`src/rtl/ps2_host_tx.sv`:
```
// Host-to-device PS/2 command transmitter driving open-drain lines via pull-low enables; PS2_TX_TIMEOUT_EN adds a watchdog.
// Busy from accept+1 until the done/err cycle; pin clock fall reaches ps2_dat_oe in 3 clk; tx_valid is held off while busy.
module ps2_host_tx #(
   parameter int INHIBIT_CYCLES = 5000,
   parameter int TIMEOUT_CYCLES = 1000000
) (
   input  logic       clk,
   input  logic       reset,
   input  logic [7:0] tx_data,
   input  logic       tx_valid,
   output logic       tx_ready,
   output logic       busy,
   output logic       done,
   output logic       err,
   input  logic       ps2_clk_i,
   input  logic       ps2_dat_i,
   output logic       ps2_clk_oe,
   output logic       ps2_dat_oe
);
   localparam int INH_W = (INHIBIT_CYCLES > 1) ? $clog2(INHIBIT_CYCLES) : 1;
   localparam logic [INH_W-1:0] INH_LAST = INH_W'(INHIBIT_CYCLES - 1);

   typedef enum logic [2:0] {
      S_IDLE,
      S_INHIBIT,
      S_REQ,
      S_DATA,
      S_ACK,
      S_WAIT_IDLE
   } state_t;

   state_t           state_q, state_d;
   logic [9:0]       shift_q, shift_d;
   logic [3:0]       bit_cnt_q, bit_cnt_d;
   logic [INH_W-1:0] inh_cnt_q, inh_cnt_d;
   logic             dat_oe_q, dat_oe_d;
   logic             nack_q, nack_d;
   logic             clk_s1_q, clk_s2_q, clk_prev_q;
   logic             dat_s1_q, dat_s2_q;
   logic             clk_fall;
   logic             timeout;

   assign clk_fall = clk_prev_q & ~clk_s2_q;

`ifdef PS2_TX_TIMEOUT_EN
   localparam int WD_W = $clog2(TIMEOUT_CYCLES + 1);
   localparam logic [WD_W-1:0] WD_LIMIT = WD_W'(TIMEOUT_CYCLES);

   logic [WD_W-1:0] wd_cnt_q, wd_cnt_d;

   // Held at zero until REQ, so the count is cycles since REQ entry.
   always_comb begin
      wd_cnt_d = wd_cnt_q;
      if (state_q == S_IDLE || state_q == S_INHIBIT) begin
         wd_cnt_d = '0;
      end else if (wd_cnt_q != WD_LIMIT) begin
         wd_cnt_d = wd_cnt_q + 1'b1;
      end
   end

   always_ff @(posedge clk or posedge reset) begin
      if (reset) begin
         wd_cnt_q <= '0;
      end else begin
         wd_cnt_q <= wd_cnt_d;
      end
   end

   assign timeout = (wd_cnt_q == WD_LIMIT) &&
                    (state_q == S_DATA || state_q == S_ACK || state_q == S_WAIT_IDLE);
`else
   assign timeout = 1'b0;
`endif

   always_comb begin
      state_d    = state_q;
      shift_d    = shift_q;
      bit_cnt_d  = bit_cnt_q;
      inh_cnt_d  = inh_cnt_q;
      dat_oe_d   = dat_oe_q;
      nack_d     = nack_q;
      tx_ready   = 1'b0;
      busy       = 1'b1;
      done       = 1'b0;
      err        = 1'b0;
      ps2_clk_oe = 1'b0;
      ps2_dat_oe = 1'b0;
      case (state_q)
         S_IDLE: begin
            tx_ready = 1'b1;
            busy     = 1'b0;
            if (tx_valid) begin
               shift_d   = {1'b1, ~^tx_data, tx_data};
               inh_cnt_d = '0;
               dat_oe_d  = 1'b0;
               nack_d    = 1'b0;
               state_d   = S_INHIBIT;
            end
         end
         S_INHIBIT: begin
            ps2_clk_oe = 1'b1;
            if (inh_cnt_q == INH_LAST) begin
               ps2_dat_oe = 1'b1;
               state_d    = S_REQ;
            end else begin
               inh_cnt_d = inh_cnt_q + 1'b1;
            end
         end
         S_REQ: begin
            ps2_dat_oe = 1'b1;
            dat_oe_d   = 1'b1;
            bit_cnt_d  = '0;
            state_d    = S_DATA;
         end
         S_DATA: begin
            ps2_dat_oe = dat_oe_q;
            if (clk_fall) begin
               // Ten edges shift out data, parity and stop; the eleventh carries the device ACK.
               if (bit_cnt_q == 4'd10) begin
                  nack_d   = dat_s2_q;
                  dat_oe_d = 1'b0;
                  state_d  = S_ACK;
               end else begin
                  dat_oe_d  = ~shift_q[0];
                  shift_d   = {1'b0, shift_q[9:1]};
                  bit_cnt_d = bit_cnt_q + 4'd1;
               end
            end
         end
         S_ACK: begin
            state_d = S_WAIT_IDLE;
         end
         S_WAIT_IDLE: begin
            if (clk_s2_q && dat_s2_q) begin
               done    = ~nack_q;
               err     = nack_q;
               state_d = S_IDLE;
            end
         end
         default: begin
            state_d = S_IDLE;
         end
      endcase
      if (timeout) begin
         ps2_clk_oe = 1'b0;
         ps2_dat_oe = 1'b0;
         done       = 1'b0;
         err        = 1'b1;
         dat_oe_d   = 1'b0;
         state_d    = S_IDLE;
      end
   end

   // Synchronizers reset high so an idle bus never looks like a falling edge.
   always_ff @(posedge clk or posedge reset) begin
      if (reset) begin
         state_q    <= S_IDLE;
         shift_q    <= '0;
         bit_cnt_q  <= '0;
         inh_cnt_q  <= '0;
         dat_oe_q   <= 1'b0;
         nack_q     <= 1'b0;
         clk_s1_q   <= 1'b1;
         clk_s2_q   <= 1'b1;
         clk_prev_q <= 1'b1;
         dat_s1_q   <= 1'b1;
         dat_s2_q   <= 1'b1;
      end else begin
         state_q    <= state_d;
         shift_q    <= shift_d;
         bit_cnt_q  <= bit_cnt_d;
         inh_cnt_q  <= inh_cnt_d;
         dat_oe_q   <= dat_oe_d;
         nack_q     <= nack_d;
         clk_s1_q   <= ps2_clk_i;
         clk_s2_q   <= clk_s1_q;
         clk_prev_q <= clk_s2_q;
         dat_s1_q   <= ps2_dat_i;
         dat_s2_q   <= dat_s1_q;
      end
   end
endmodule

```
`config.mk`:
```
export PLATFORM = ihp-sg13g2
export DESIGN_NAME = ps2_host_tx
export DESIGN_NICKNAME = d
export VERILOG_FILES = /design/src/rtl/ps2_host_tx.sv
export SDC_FILE = /design/constraint.sdc
export NUM_CORES = 1
export LEC_CHECK = 0
export BUFFER_PORTS_ARGS = -buffer_cell sg13g2_buf_4
export CELL_PAD_IN_SITES_DETAIL_PLACEMENT = 1
export CELL_PAD_IN_SITES_GLOBAL_PLACEMENT = 1
export CORE_MARGIN = 22
export CORE_UTILIZATION = 48
export DETAILED_ROUTE_END_ITERATION = 10
export PLACE_DENSITY = 0.77
export SYNTH_ARGS = -nofsm -noshare
export SYNTH_HDL_FRONTEND = slang
export SYNTH_SLANG_ARGS = --single-unit
```
`constraint.sdc`:
```
create_clock -name clk -period 1.6 [get_ports clk]
set_input_delay 0.08 -clock clk [delete_from_list [all_inputs] [get_ports clk]]
set_output_delay 0.08 -clock clk [all_outputs]
set_load 0.05 [all_outputs]
```
Word level (Yosys, flattened, before mapping). Cells that the tools add are included.

Register bits: 37. Latch bits: 0. RAM bits: 0. Bits in read-only memories: 0. Bits of input ports: 13. Output and inout bits: 6. Logic and storage cells: 76. Memories kept: 0.

$add $sub $neg: 2. Multiply operators: 0. Divide/modulo/power cells: 0. $lt $le $gt $ge: 0. Equality and inequality tests: 14. Shift-type cells: 0. Muxes and demuxes: 32. Bitwise gates (word level): 4. Reduce and logical (&&, ||, !) cells: 13.

Operator list (count): $mux W10 (3); $mux W13 (2); $pmux W13 S2 (1); $pmux W10 S2 (1); $pmux W3 S6 (1); $mux W3 (5); $ne A2 B2 Y1 const B (7); $add A13 B1 Y13 const B (1); $eq A13 B13 Y1 const B (1); $mux W1 (13); $reduce_and A3 Y1 (3); $mux W4 (2); $pmux W4 S2 (1); $reduce_and A4 Y1 (2); $reduce_xnor A8 Y1 (1); $eq A3 B2 Y1 const B (2); $eq A3 B3 Y1 const B (2); $pmux W1 S3 (2); $reduce_bool A2 Y1 (3); $reduce_and A5 Y1 (1); $add A4 B1 Y4 const B (1); $eq A4 B4 Y1 const B (1); $eq A3 B1 Y1 const B (1); $logic_not A3 Y1 (1); 5 further kinds (7).

Logic depth before layout (Yosys ltp). Gate-level depths: netlist (run 1).

Depth after elaboration: 4. Gate-level depth with buffers: 7. Gate-level depth less buffers: 6.

Worst setup path after synthesis (run 1). Ideal clock, no wire load.

Kind: reg-to-reg. Start point: register state_q[1]. End point: register inh_cnt_q[3]. Data arrival time: 1.252 ns. Data required time: 1.478 ns. Path slack: 0.227 ns. Stages on the path, launching flop included: 8. Buffers on the path: 2. Period minus slack after synthesis: 1.373 ns. Cells stage by stage: dfrbpq_1 -> or2_1 -> buf_1 -> nor2_1 -> and2_1 -> buf_1 -> nor2_1 -> mux2_1.

Cells in the longest elaborated chain, start to end: 3. Elaborated cells on any way between the ends: 7. Those cells by class: eq/ne (3); mux (1); reduce/logical (3).

Ends and longest elaborated chain: from (decl) (line 32) `state_t state_q, state_d;`; from (signal assigned) (line 169) `state_q <= state_d;`; $eq A3 B1 Y1 / $logic_not A3 Y1 (equally long branches) (line 88) `case (state_q)`; $ne A2 B2 Y1 (no line) / $reduce_bool A2 Y1 (equally long branches); $reduce_and A3 Y1 (no line); to (signal assigned) (line 172) `inh_cnt_q <= inh_cnt_d;`; to (decl) (line 35) `logic [INH_W-1:0] inh_cnt_q, inh_cnt_d;`.

Several ways; a longest one is shown, not always the timed one. A chain may end at the register's enable or synchronous reset.

Worst setup path in the final report (run 1).
Start point: register inh_cnt_q[0]. End point: output port ps2_dat_oe.

Cells in the longest elaborated chain, start to end: 3.

Ends and longest elaborated chain: $eq A13 B13 Y1 (line 102) `if (inh_cnt_q == INH_LAST) begin`; $mux W1 (line 102); $pmux W1 S3 (line 88); to (decl) (line 18) `output logic ps2_dat_oe`.

No other way between the ends.

==> reports/metrics.sh, run 1 <==
RUN_STATUS='complete, no violations'
VIAS_PER_CELL=6.36
SYNTHTOPCELLSBYCOUNT='dfrbpq_1 (37), nor2_1 (25), mux2_1 (20)'
HOLD_VIOLATIONS=0
TYPE_OF_THE_WORST_SETUP_PATH='flop to primary output'
COUNT_OF_MAPPED_CELLS_OUT_OF_SYNTHESIS=211
VIA_COUNT=1591
MULTI_INPUT_AREA_SQ_MM=0.00171
CORE_SQ_MM=0.00726
GR-TOTAL-OVERFLOW=0
REGAREA_SQ_MM=0.00181
DRIVE_ABOVE_1_SHARE_PCT=14.4
POWER.DENSITY_mW_PER_MM2=702
YS_SEQ_AREA_SHARE_PCT=49.3
SYNTH-MAIN-FF-CELL='dfrbpq_1'
SYNTH_CELL_TYPES=31
DIE_H_UM=131
UNREPAIRED_SETUP_ENDPOINTS_AFTER_GLOBAL_ROUTING='false'
POST_ROUTE_CLOCK_SKEW_PS=6.33
CRIT_PATH_MAX_FANOUT=5
MAX-VDD-IR-DROP_mV=3.71
FINALCRITICALPERIOD_PS=1500
GLOBAL_ROUTE.USAGE.TOTAL_PCT=5.68
ROUTE.DETAILED.DRC=0
DESIGN.DIE.AREA_SQ_MM=0.0173
CTS_INSERTED_BUFFERS=9
P_SWITCHING_mW=0.722
IO_BUFFER_COUNT=18
ROUTED_WIRE_LENGTH_PER_INSTANCE_UM=26.8
POST_CTS_RESIZED=0
CRITPATHCAPTURETYPE='primary output'
FIN_TOTAL_PWR_mW=2.92
ROWS=22
RR_STARTPOINT='state_q[1]'
SYNTH_LARGEST_TYPE_AREA_FRACTION_PCT=49.3
CLKLATENCYLATEPIN_PS=230
FINAL_NETS=262
P_INT_mW=2.20
TAP_CELLS=0
VIAS_IN_THE_FIRST_GLOBAL_ROUTE=1742
SETUP-TNS-FINAL_PS=0
YS_SEQ_ELEMENTS=37
CAP_VIOLATIONS=0
SYNTHESIS.AREA_SQ_MM=0.00367
SHARE_CLK_OF_TOTAL_POWER_PCT=14.7
DRT_ITER0_DRC=85
CTS_MAX_PATH_BUFFERS=2
WORSTPATHREQUIRED_PS=1520
CLOCK_TREE.HTREE_LEVEL_COUNT=3
ANTENNA_VIOLATING_NETS_POST_ROUTE=0
WL_MM=6.71
POWER_LEAKAGE_nW=191
FINAL_MIN_PERIOD_OVER_CLOCK_PERIOD_PCT=93.7
POST-SYNTH-TOP-AREA-CELL='dfrbpq_1'
CTS-ROOT-BUF='buf_4'
HOLD_CLASS='input pin to asynchronous set/reset pin'
POST-DP-HPWL_MM=5.26
POST-SYNTH-TOP-COUNT-CELL='dfrbpq_1'
POWER.SHARE.SEQUENTIAL_PCT=59.4
YOSYS_WARNINGS=1
SYNTHTOPCELLSBYAREA='dfrbpq_1 (49%), mux2_1 (9.9%), nor2_1 (4.9%), o21ai_1 (4.0%), xor2_1 (3.2%)'
REGTOREGENDPOINT='inh_cnt_q[6]'
SLEW_WORST_PIN_PS=273
INITIAL_UTILIZATION_PCT=50.6
INITIAL_ANTENNA_VIOLATION_COUNT=0
DESIGN.PORTCOUNT=19
TIMING.SLEW.HEADROOM_PCT=89.1
SWSHARE_PCT=24.8
COMB_POWER_SHARE_PCT=25.9
REPORT.FINAL.SLEW_VIOL_COUNT=0
STARTPOINT_TYPE='flop'
SYNTH_FP_NETS=224
CRITICAL_PATH_ARRIVAL_PS=1420
CLOCK_SINK_COUNT=37
FIRST_PASS_GRT_WIRE_LENGTH_MM=10.8
DRV_FANOUT=0
SYNTHTOLAYOUTAREAGROWTH_PCT=13.2
PIN_COUNT_OF_THE_BIGGEST_NET_ENTERING_GLOBAL_ROUTING=9
N_ANTENNA_CELL=0
CTS_TREE='built'
SYNTHESIS.AREA_PER_INSTANCE_SQ_UM=17.4
R2R_SLACK_PS=220
NUMBER_OF_FILLERS_IN_THE_FINAL_LAYOUT=474
WORST_R2R_PATH_DEPTH=6
FIRSTDRTPASSITERS=4
X_DIMENSION_OF_THE_DIE_UM=131
FINAL_CORE_UTIL_PCT=57.2
ROUTABILITY_CONG=0.511
CLK_TRANSITION_REPORTED_PATHS_PS=40
MAX_FREQ_GHz=0.667
SETUP_VIOL=0
STARTPOINT='inh_cnt_q[0]'
cells in the final DEF, fill, tap and decap left out:
master	Yosys	layout
dfrbpq_1	37	37
buf_4	1	27
nor2_1	25	25
mux2_1	20	20
inv_1	16	19
o21ai_1	16	16
buf_1	5	13
nand2_1	10	10
nor3_1	8	8
xor2_1	8	8
xnor2_1	7	7
and2_1	6	6
nand2b_1	5	5
nand4_1	5	5
a21oi_1	5	5
a21o_1	5	5
nand3_1	5	5
nor4_2	4	4
or2_1	3	3
nor4_1	3	3
and4_1	2	2
nand3b_1	2	2
or3_2	2	2
a221oi_1	2	2
a22oi_1	2	2
dlygate4sd3_1	0	2
buf_2	2	2
nor2b_1	1	1
a21oi_2	1	1
and3_1	1	1
or3_1	1	1
or4_1	1	1
per-stage QoR:
step	cell area (sq um)	hold slack (ps)	std cells	setup WS (ps)
2_1_floorplan	3670	131	211	227
3_3_place_gp	3970	184	235	285
3_5_place_dp	3970	185	235	248
4_1_cts	4150	113	249	20.5
5_1_grt	4160	103	250	17.8
6_report	4160	116	250	101
metal layers:
metal   routed length, um  vias to the layer above  track usage [%]
Metal5                  0                        -                0
Metal4                 42                        0                0
Metal1                  -                      839                -
Metal2               3640                      748             14.2
Metal3               3030                        4             9.12
worst max-delay path, stage by stage (launching register included):
cell and delay [ps]:
dfrbpq_1 230, nand4_1 200, nor4_2 230, and2_1 180, nand2_1 80, a21oi_1 120, buf_4 160
logic make-up (layout without fill, tap and decap cells):
group | Yosys count | in the layout | share of synthesized area, %
buffers and inverters | 24 | 63 | 4.25
and+or+nand+nor | 84 | 84 | 21.9
muxes | 20 | 20 | 9.88
xor gates and xnor gates | 15 | 15 | 5.93
AOI/OAI and AO/OA | 31 | 31 | 8.69
DFF | 37 | 37 | 49.3
worst max-delay path by stage:
stage	end	slack [ps]	depth (start not counted)
global route	ps2_dat_oe	20	6
global placement	inh_cnt_q[6]	290	6
floorplan	inh_cnt_q[3]	230	7
finish	ps2_dat_oe	100	6
detailed placement	inh_cnt_q[6]	250	6
CTS	ps2_dat_oe	20	6
flip-flops by register name (all words and copies together), names as in the netlist:
| register | cells |
|---|---|
| shift_q | 10 |
| dat_s2_q | 1 |
| dat_s1_q | 1 |
| dat_oe_q | 1 |
| clk_s2_q | 1 |
| clk_s1_q | 1 |
| state_q | 3 |
| inh_cnt_q | 13 |
| nack_q | 1 |
| bit_cnt_q | 4 |
| clk_prev_q | 1 |
cell type report:
type / count / area share (%)
Clock buffer: 9 / 3.14
Multi-Input combinational cell: 150 / 41.0
Sequential cell: 37 / 43.6
Inverter: 16 / 2.09
Timing Repair Buffer: 35 / 9.77
Clock inverter: 3 / 0.393
power by group through the flow:
stage	sequential [mW]	combinational [mW]	clock (mW)
CTS	1.73	0.764	0.446
global route	1.76	0.831	0.482
finish	1.73	0.757	0.428
floorplan	1.70	0.600	0
global placement	1.74	0.720	0
detailed placement	1.75	0.754	0
repair_timing:
| item | 4_1_cts | 5_1_grt |
|---|---|---|
| endpoints found under the hold margin | 2 | 0 |
| endpoints found under the setup margin | 0 | 1 |
| setup buffers | 0 | 1 |
| hold buffers | 2 | 0 |
Power figures use the tool's default switching activity.
==> run 2, diff against run 1 <==
RECOVER_POWER = 100   (was not set)
==> reports/metrics.sh, run 2 (synthesis results as in run 1) <==
RUN_STATUS='complete, no violations'  # unchanged
TIMING.SLEW.HEADROOM_PCT=89.3  # was 89.1%
FIRST_PASS_GRT_WIRE_LENGTH_MM=10.8  # unchanged
ROUTABILITY_CONG=0.511  # unchanged
TYPE_OF_THE_WORST_SETUP_PATH='flop to flop'  # was flop to primary output
FINAL_MIN_PERIOD_OVER_CLOCK_PERIOD_PCT=91.2  # was 93.7%
WORSTPATHREQUIRED_PS=1710  # was 1520 ps
SYNTHTOLAYOUTAREAGROWTH_PCT=12.2  # was 13.2%
MAX-VDD-IR-DROP_mV=3.66  # was 3.71 mV
METAL4_WIRELENGTH_UM=64  # was 42 um
INITIAL_UTILIZATION_PCT=50.6  # unchanged
DRIVE_ABOVE_1_SHARE_PCT=10.8  # was 14.4%
POST-DP-HPWL_MM=5.26  # unchanged
REPORT.FINAL.SLEW_VIOL_COUNT=0  # unchanged
MIN_FROM='tx_valid'
GLOBAL_ROUTE.USAGE.TOTAL_PCT=5.68  # unchanged
CRIT_PATH_MAX_FANOUT=8  # was 5
FINALCRITICALPERIOD_PS=1460  # was 1500 ps
CLK_TRANSITION_REPORTED_PATHS_PS=40  # about the same
DESIGN.PORTCOUNT=19  # unchanged
CORE_SQ_MM=0.00726  # unchanged
HOLD_VIOLATIONS=0  # unchanged
IO_BUFFER_COUNT=18  # unchanged
TAP_CELLS=0  # unchanged
CLOCK_SINK_COUNT=37  # unchanged
CRITPATHCAPTURETYPE='flop'  # was primary output
GR-TOTAL-OVERFLOW=0  # unchanged
DRV_FANOUT=0  # unchanged
CRITICAL_PATH_ARRIVAL_PS=1570  # was 1420 ps
CTS_MAX_PATH_BUFFERS=2  # unchanged
CLOCK_TREE.HTREE_LEVEL_COUNT=3  # unchanged
ANTENNA_VIOLATING_NETS_POST_ROUTE=0  # unchanged
WL_METAL2_MM=3.63  # was 3.64 mm
CTS_TREE='built'  # unchanged
MAX_FREQ_GHz=0.686  # was 0.667 GHz
RR_STARTPOINT='state_q[1]'  # unchanged
PIN_COUNT_OF_THE_BIGGEST_NET_ENTERING_GLOBAL_ROUTING=9  # unchanged
DRT_ITER0_DRC=111  # was 85
ROWS=22  # unchanged
METAL3_LENGTH_MM=3.00  # was 3.03 mm
ROUTE.DETAILED.DRC=0  # unchanged
CAP_VIOLATIONS=0  # unchanged
STARTPOINT='state_q[1]'  # was inh_cnt_q[0]
CLKLATENCYLATEPIN_PS=230  # about the same
SETUP-TNS-FINAL_PS=0  # unchanged
PLACED_INSTANCES=235  # unchanged
DIE_H_UM=131  # unchanged
HOLD-WORST-SLACK_PS=125  # was 116 ps
LARGEST_REGISTER_FF_COUNT=13  # unchanged
INITIAL_ANTENNA_VIOLATION_COUNT=0  # unchanged
N_ANTENNA_CELL=0  # unchanged
POWER.DENSITY_mW_PER_MM2=704  # was 702 mW/mm^2
FINAL_NETS=262  # unchanged
VIA_COUNT=1588  # was 1591
VIAS_PER_CELL=6.35  # was 6.36
ROUTED_WIRE_LENGTH_PER_INSTANCE_UM=26.8  # about the same
POSTLAYOUTSETUPSLACKWORST_PS=141  # was 101 ps
BIGGESTREGSBYFLOPS='inh_cnt_q: 13 flops, shift_q: 10 flops, bit_cnt_q: 4 flops'  # unchanged
UNREPAIRED_SETUP_ENDPOINTS_AFTER_GLOBAL_ROUTING='false'  # unchanged
VIAS_IN_THE_FIRST_GLOBAL_ROUTE=1742  # unchanged
FIRSTDRTPASSITERS=4  # unchanged
FIN_TOTAL_PWR_mW=2.90  # was 2.92 mW
X_DIMENSION_OF_THE_DIE_UM=131  # unchanged
SLEW_WORST_PIN_PS=268  # was 273 ps
HOLD_CLASS='input pin to flop'  # was input pin to asynchronous set/reset pin
WL_MM=6.70  # was 6.71 mm
CTS-ROOT-BUF='buf_4'  # unchanged
DESIGN.DIE.AREA_SQ_MM=0.0173  # unchanged
STARTPOINT_TYPE='flop'  # unchanged
TOP_REGISTER='inh_cnt_q'  # unchanged
HIGHEST_COUNT_CELLS_IN_THE_LAYOUT_IGNORING_FILL_AND_TAPS='dfrbpq_1 (37), nor2_1 (25), mux2_1 (20), buf_4 (20), inv_1 (19)'  # was dfrbpq_1 (37), buf_4 (27), nor2_1 (25), mux2_1 (20), inv_1 (19)
LAYOUT.CELLS.MOST_COMMON='dfrbpq_1'  # unchanged
DETAILEDPLACE.WORSTSLACK_PS=248  # unchanged
POWER_LEAKAGE_nW=192  # was 191 nW
SETUP_VIOL=0  # unchanged
POST_ROUTE_CLOCK_SKEW_PS=6.23  # was 6.33 ps
CTS_INSERTED_BUFFERS=9  # unchanged
STDCELL_COUNT=250  # unchanged
==> run 2: changes by cell type in the layout (fill, tap and decap cells not counted) <==
cell           before  now
buf_4              27   20
buf_1              13   18
a21oi_1             5    6
buf_2               2    1
dlygate4sd2_1       0    3
a21oi_2             1    0
==> run 2: repair_timing <==
action,4_1_cts,5_1_grt
setup buffers,0,1
gates resized for setup,0,0
endpoints found under the hold margin,2,0
hold buffers,2,0
setup endpoints to repair,0,1
==> run 2: worst paths after layout <==
kind                                      to  slack, ps  cells past startpoint
worst max-delay path              shift_q[2]        140                      7
worst min-delay path              state_q[0]        120                      3
worst max register to register    shift_q[2]        140                      7
worst min register to register      clk_s2_q        200                      0
max in group asynchronous       inh_cnt_q[5]        780                      4
min in group asynchronous           dat_s1_q        260                      2
==> run 2: stage by stage <==
step                      utilization, %  cell area, sq um
after CTS                           57.1              4150
after global placement              54.7              3970
final                               56.7              4120
after detailed placement            54.7              3970
after floorplan                        -              3670
after global routing                56.7              4120
==> run 2: routing by layer <==
| layer | vias up | track usage (%) | share of wire [%] |
|---|---|---|---|
| Metal3 | 4 | 9.12 | 45 |
| Metal4 | 0 | 0 | 0.96 |
| Metal2 | 742 | 14.2 | 54 |
| Metal5 | - | 0 | 0 |
| Metal1 | 842 | - | - |
==> run 2: layout make-up <==
class                   count  area [sq um]
clock buffers               9           131
flip-flops and latches     37          1810
inverters                  16          87.1
clock inverters             3          16.3
fillers                   477          3140
multi-input cells         150          1700
repair buffers             35           376
==> run 2: where the power goes <==
group / switching, mW / internal, mW
logic: 0.362 / 0.378
clock network: 0.216 / 0.211
registers: 0.138 / 1.59
==> run 2: critical path, cell delays in order (launching register included) <==
cell and delay [ps]:
dfrbpq_1 210, buf_1 150, or2_1 150, nor2_1 70, o21ai_1 100, nor2_1 200
buf_1 250, mux2_1 210
==> run 3, diff against run 2 <==
CORE_UTILIZATION = 50   (was 48)
MAX_ROUTING_LAYER = Metal4   (was not set)
PLACE_DENSITY = 0.8   (was 0.77)
SETUP_SLACK_MARGIN = 0.1   (was not set)
clock period = 1.84 ns   (was 1.6 ns; I/O delays follow)
==> reports/metrics.sh, run 3 (synthesis results as in run 1) <==
RUN_STATUS='complete, no violations'  # unchanged
MAX-VDD-IR-DROP_mV=4.08  # was 3.66 mV
CAP_VIOLATIONS=0  # unchanged
FINAL_CORE_UTIL_PCT=57.1  # was 56.7%
HOLD_CLASS='input pin to flop'  # unchanged
POST_DP_CELL_AREA_SQ_MM=0.00396  # was 0.00397 sq mm
POST-DP-HPWL_MM=5.01  # was 5.26 mm
HOLD-WORST-SLACK_PS=145  # was 125 ps
DRV_FANOUT=0  # unchanged
LAYOUT.CELLS.MOST_COMMON='dfrbpq_1'  # unchanged
FINAL_NETS=260  # was 262
UNREPAIRED_SETUP_ENDPOINTS_AFTER_GLOBAL_ROUTING='false'  # unchanged
FINAL_DESIGN_AREA_NO_FILL_SQ_MM=0.00406  # was 0.00412 sq mm
RR_STARTPOINT='state_q[1]'  # unchanged
POST_ROUTE_CLOCK_SKEW_PS=3.09  # was 6.23 ps
CTS_INSERTED_BUFFERS=9  # unchanged
DESIGN.DIE.AREA_SQ_MM=0.0168  # was 0.0173 sq mm
X_DIMENSION_OF_THE_DIE_UM=130  # was 131 um
PIN_COUNT_OF_THE_BIGGEST_NET_ENTERING_GLOBAL_ROUTING=9  # unchanged
CRITPATHCAPTURETYPE='flop'  # unchanged
POSTLAYOUTSETUPSLACKWORST_PS=269  # was 141 ps
GLOBAL_ROUTE.USAGE.TOTAL_PCT=7.64  # was 5.68%
ROUTED_WIRE_LENGTH_PER_INSTANCE_UM=25.7  # was 26.8 um
SLEW_WORST_PIN_PS=424  # was 268 ps
LARGEST_REGISTER_FF_COUNT=13  # unchanged
CRIT_PATH_MAX_FANOUT=8  # unchanged
CRIT_PATH_CELL_TRACE='buf_1 > nand2b_1 > or2_1 > nor4_1 > nor2_1 > buf_1 > mux2_1'  # was buf_1 > or2_1 > nor2_1 > o21ai_1 > nor2_1 > buf_1 > mux2_1
CRITICAL-PATH-TOP-CELL-BY-COUNT='buf_1'
VIAS_IN_THE_FIRST_GLOBAL_ROUTE=1659  # was 1742
FIRST_PASS_GRT_WIRE_LENGTH_MM=10.5  # was 10.8 mm
FIRSTDRTPASSITERS=4  # unchanged
INITIAL_ANTENNA_VIOLATION_COUNT=0  # unchanged
STARTPOINT_TYPE='flop'  # unchanged
WL_MM=6.36  # was 6.70 mm
BIGGESTREGSBYFLOPS='inh_cnt_q: 13 flops, shift_q: 10 flops, bit_cnt_q: 4 flops'  # unchanged
N_ANTENNA_CELL=0  # unchanged
MIN_FROM='tx_valid'  # unchanged
IO_BUFFER_COUNT=18  # unchanged
ROWS=22  # unchanged
POWER_LEAKAGE_nW=185  # was 192 nW
R2R_SLACK_PS=270  # was 140 ps
CLK_TRANSITION_REPORTED_PATHS_PS=40  # about the same
DETAILEDPLACE.WORSTSLACK_PS=365  # was 248 ps
TYPE_OF_THE_WORST_SETUP_PATH='flop to flop'  # unchanged
CORE_SQ_MM=0.00711  # was 0.00726 sq mm
VIAS_PER_CELL=6.34  # was 6.35
SETUP-TNS-FINAL_PS=0  # unchanged
WORST_PATH_LARGEST_CELL_DELAY_PS=240  # was 250 ps
CLOCK_SINK_COUNT=37  # unchanged
CRIT_SLOWEST_CELL='dfrbpq_1'  # was buf_1
TAP_CELLS=0  # unchanged
MAX_FREQ_GHz=0.636  # was 0.686 GHz
POWER.DENSITY_mW_PER_MM2=616  # was 704 mW/mm^2
SYNTHTOLAYOUTAREAGROWTH_PCT=10.5  # was 12.2%
REGTOREGENDPOINT='shift_q[7]'  # was shift_q[2]
REPORT.FINAL.SLEW_VIOL_COUNT=0  # unchanged
INITIAL_UTILIZATION_PCT=51.7  # was 50.6%
FINALCRITICALPERIOD_PS=1570  # was 1460 ps
CTS_TREE='built'  # unchanged
CRITPATHBUFINV=2  # unchanged
GR-TOTAL-OVERFLOW=0  # unchanged
TIMING.SLEW.HEADROOM_PCT=83.1  # was 89.3%
CLOCK_TREE.HTREE_LEVEL_COUNT=3  # unchanged
TOP_REGISTER='inh_cnt_q'  # unchanged
POST_CTS_RESIZED=0  # unchanged
ROUTE.DETAILED.DRC=0  # unchanged
DIE_H_UM=130  # was 131 um
CPLARGESTDELAYFAMILY='simple AND/OR/NAND/NOR gates'  # unchanged
CRITICAL_PATH_ARRIVAL_PS=1680  # was 1570 ps
WORSTPATHREQUIRED_PS=1950  # was 1710 ps
CTS-ROOT-BUF='buf_4'  # unchanged
FINAL_MIN_PERIOD_OVER_CLOCK_PERIOD_PCT=85.4  # was 91.2%
CLKLATENCYLATEPIN_PS=230  # about the same
DRT_ITER0_DRC=124  # was 111
HIGHEST_COUNT_CELLS_IN_THE_LAYOUT_IGNORING_FILL_AND_TAPS='dfrbpq_1 (37), nor2_1 (25), mux2_1 (20), inv_1 (19), buf_1 (19)'  # was dfrbpq_1 (37), nor2_1 (25), mux2_1 (20), buf_4 (20), inv_1 (19)
DRIVE_ABOVE_1_SHARE_PCT=8.47  # was 10.8%
DESIGN.PORTCOUNT=19  # unchanged
VIA_COUNT=1572  # was 1588
ROUTABILITY_CONG=0.626  # was 0.511
CTS_MAX_PATH_BUFFERS=2  # unchanged
WHS_PATH_DEPTH=3  # unchanged
WORST_R2R_PATH_DEPTH=7  # unchanged
WORST_HOLD_PATH.ENDPOINT='state_q[0]'  # unchanged
HOLD_VIOLATIONS=0  # unchanged
ANTENNA_VIOLATING_NETS_POST_ROUTE=0  # unchanged
SETUP_VIOL=0  # unchanged
==> run 3: cell count changes in the layout (fill, tap and decap cells not counted) <==
cell    previous run  this run
nor4_2             4         1
nor4_1             3         6
buf_4             20        18
buf_2              1         0
buf_1             18        19
==> run 3: worst max-delay path by stage <==
stage	startpoint	endpoint	cells past startpoint
after global placement	state_q[0]	shift_q[6]	7
after global routing	inh_cnt_q[0]	ps2_dat_oe	6
after CTS	inh_cnt_q[7]	ps2_dat_oe	6
after floorplan	state_q[1]	inh_cnt_q[3]	7
final	state_q[1]	shift_q[7]	7
after detailed placement	state_q[0]	shift_q[3]	7
==> run 3: report_power, final <==
group	switching, mW	total, mW	internal (mW)
clock network	0.188	0.372	0.184
registers	0.118	1.50	1.39
logic	0.304	0.625	0.321
total	0.610	2.50	1.89
==> run 3: area by class of cell <==
cell class	instances	area [sq um]
Fill cell	470	3050
Clock buffer	9	131
Sequential cell	37	1810
Clock inverter	3	16.3
Timing Repair Buffer	33	345
Inverter	16	87.1
Multi-Input combinational cell	150	1670
==> run 3: worst min-delay path: cells and delay by family <==
family	cells	cell delay [ps]
and+or+nand+nor	1	80
AOI/OAI and AO/OA	1	100
buffers and inverters	1	70
==> run 3: stage by stage <==
step	power, mW	std cells
2_1_floorplan	2.00	211
5_1_grt	2.63	248
3_3_place_gp	2.13	234
3_5_place_dp	2.16	234
4_1_cts	2.54	248
6_report	2.50	248
==> run 3: repair_timing <==
action	CTS	global route
hold buffers	2	0
setup buffers	0	0
endpoints found under the hold margin	2	0
==> run 3: metal layers <==
| layer | track usage [%] | wire length (um) | vias to the layer above |
|---|---|---|---|
| Metal1 | - | - | 826 |
| Metal2 | 14.7 | 3560 | 730 |
| Metal3 | 8.11 | 2730 | 16 |
| Metal4 | 0 | 73 | 0 |
| Metal5 | - | 0 | - |
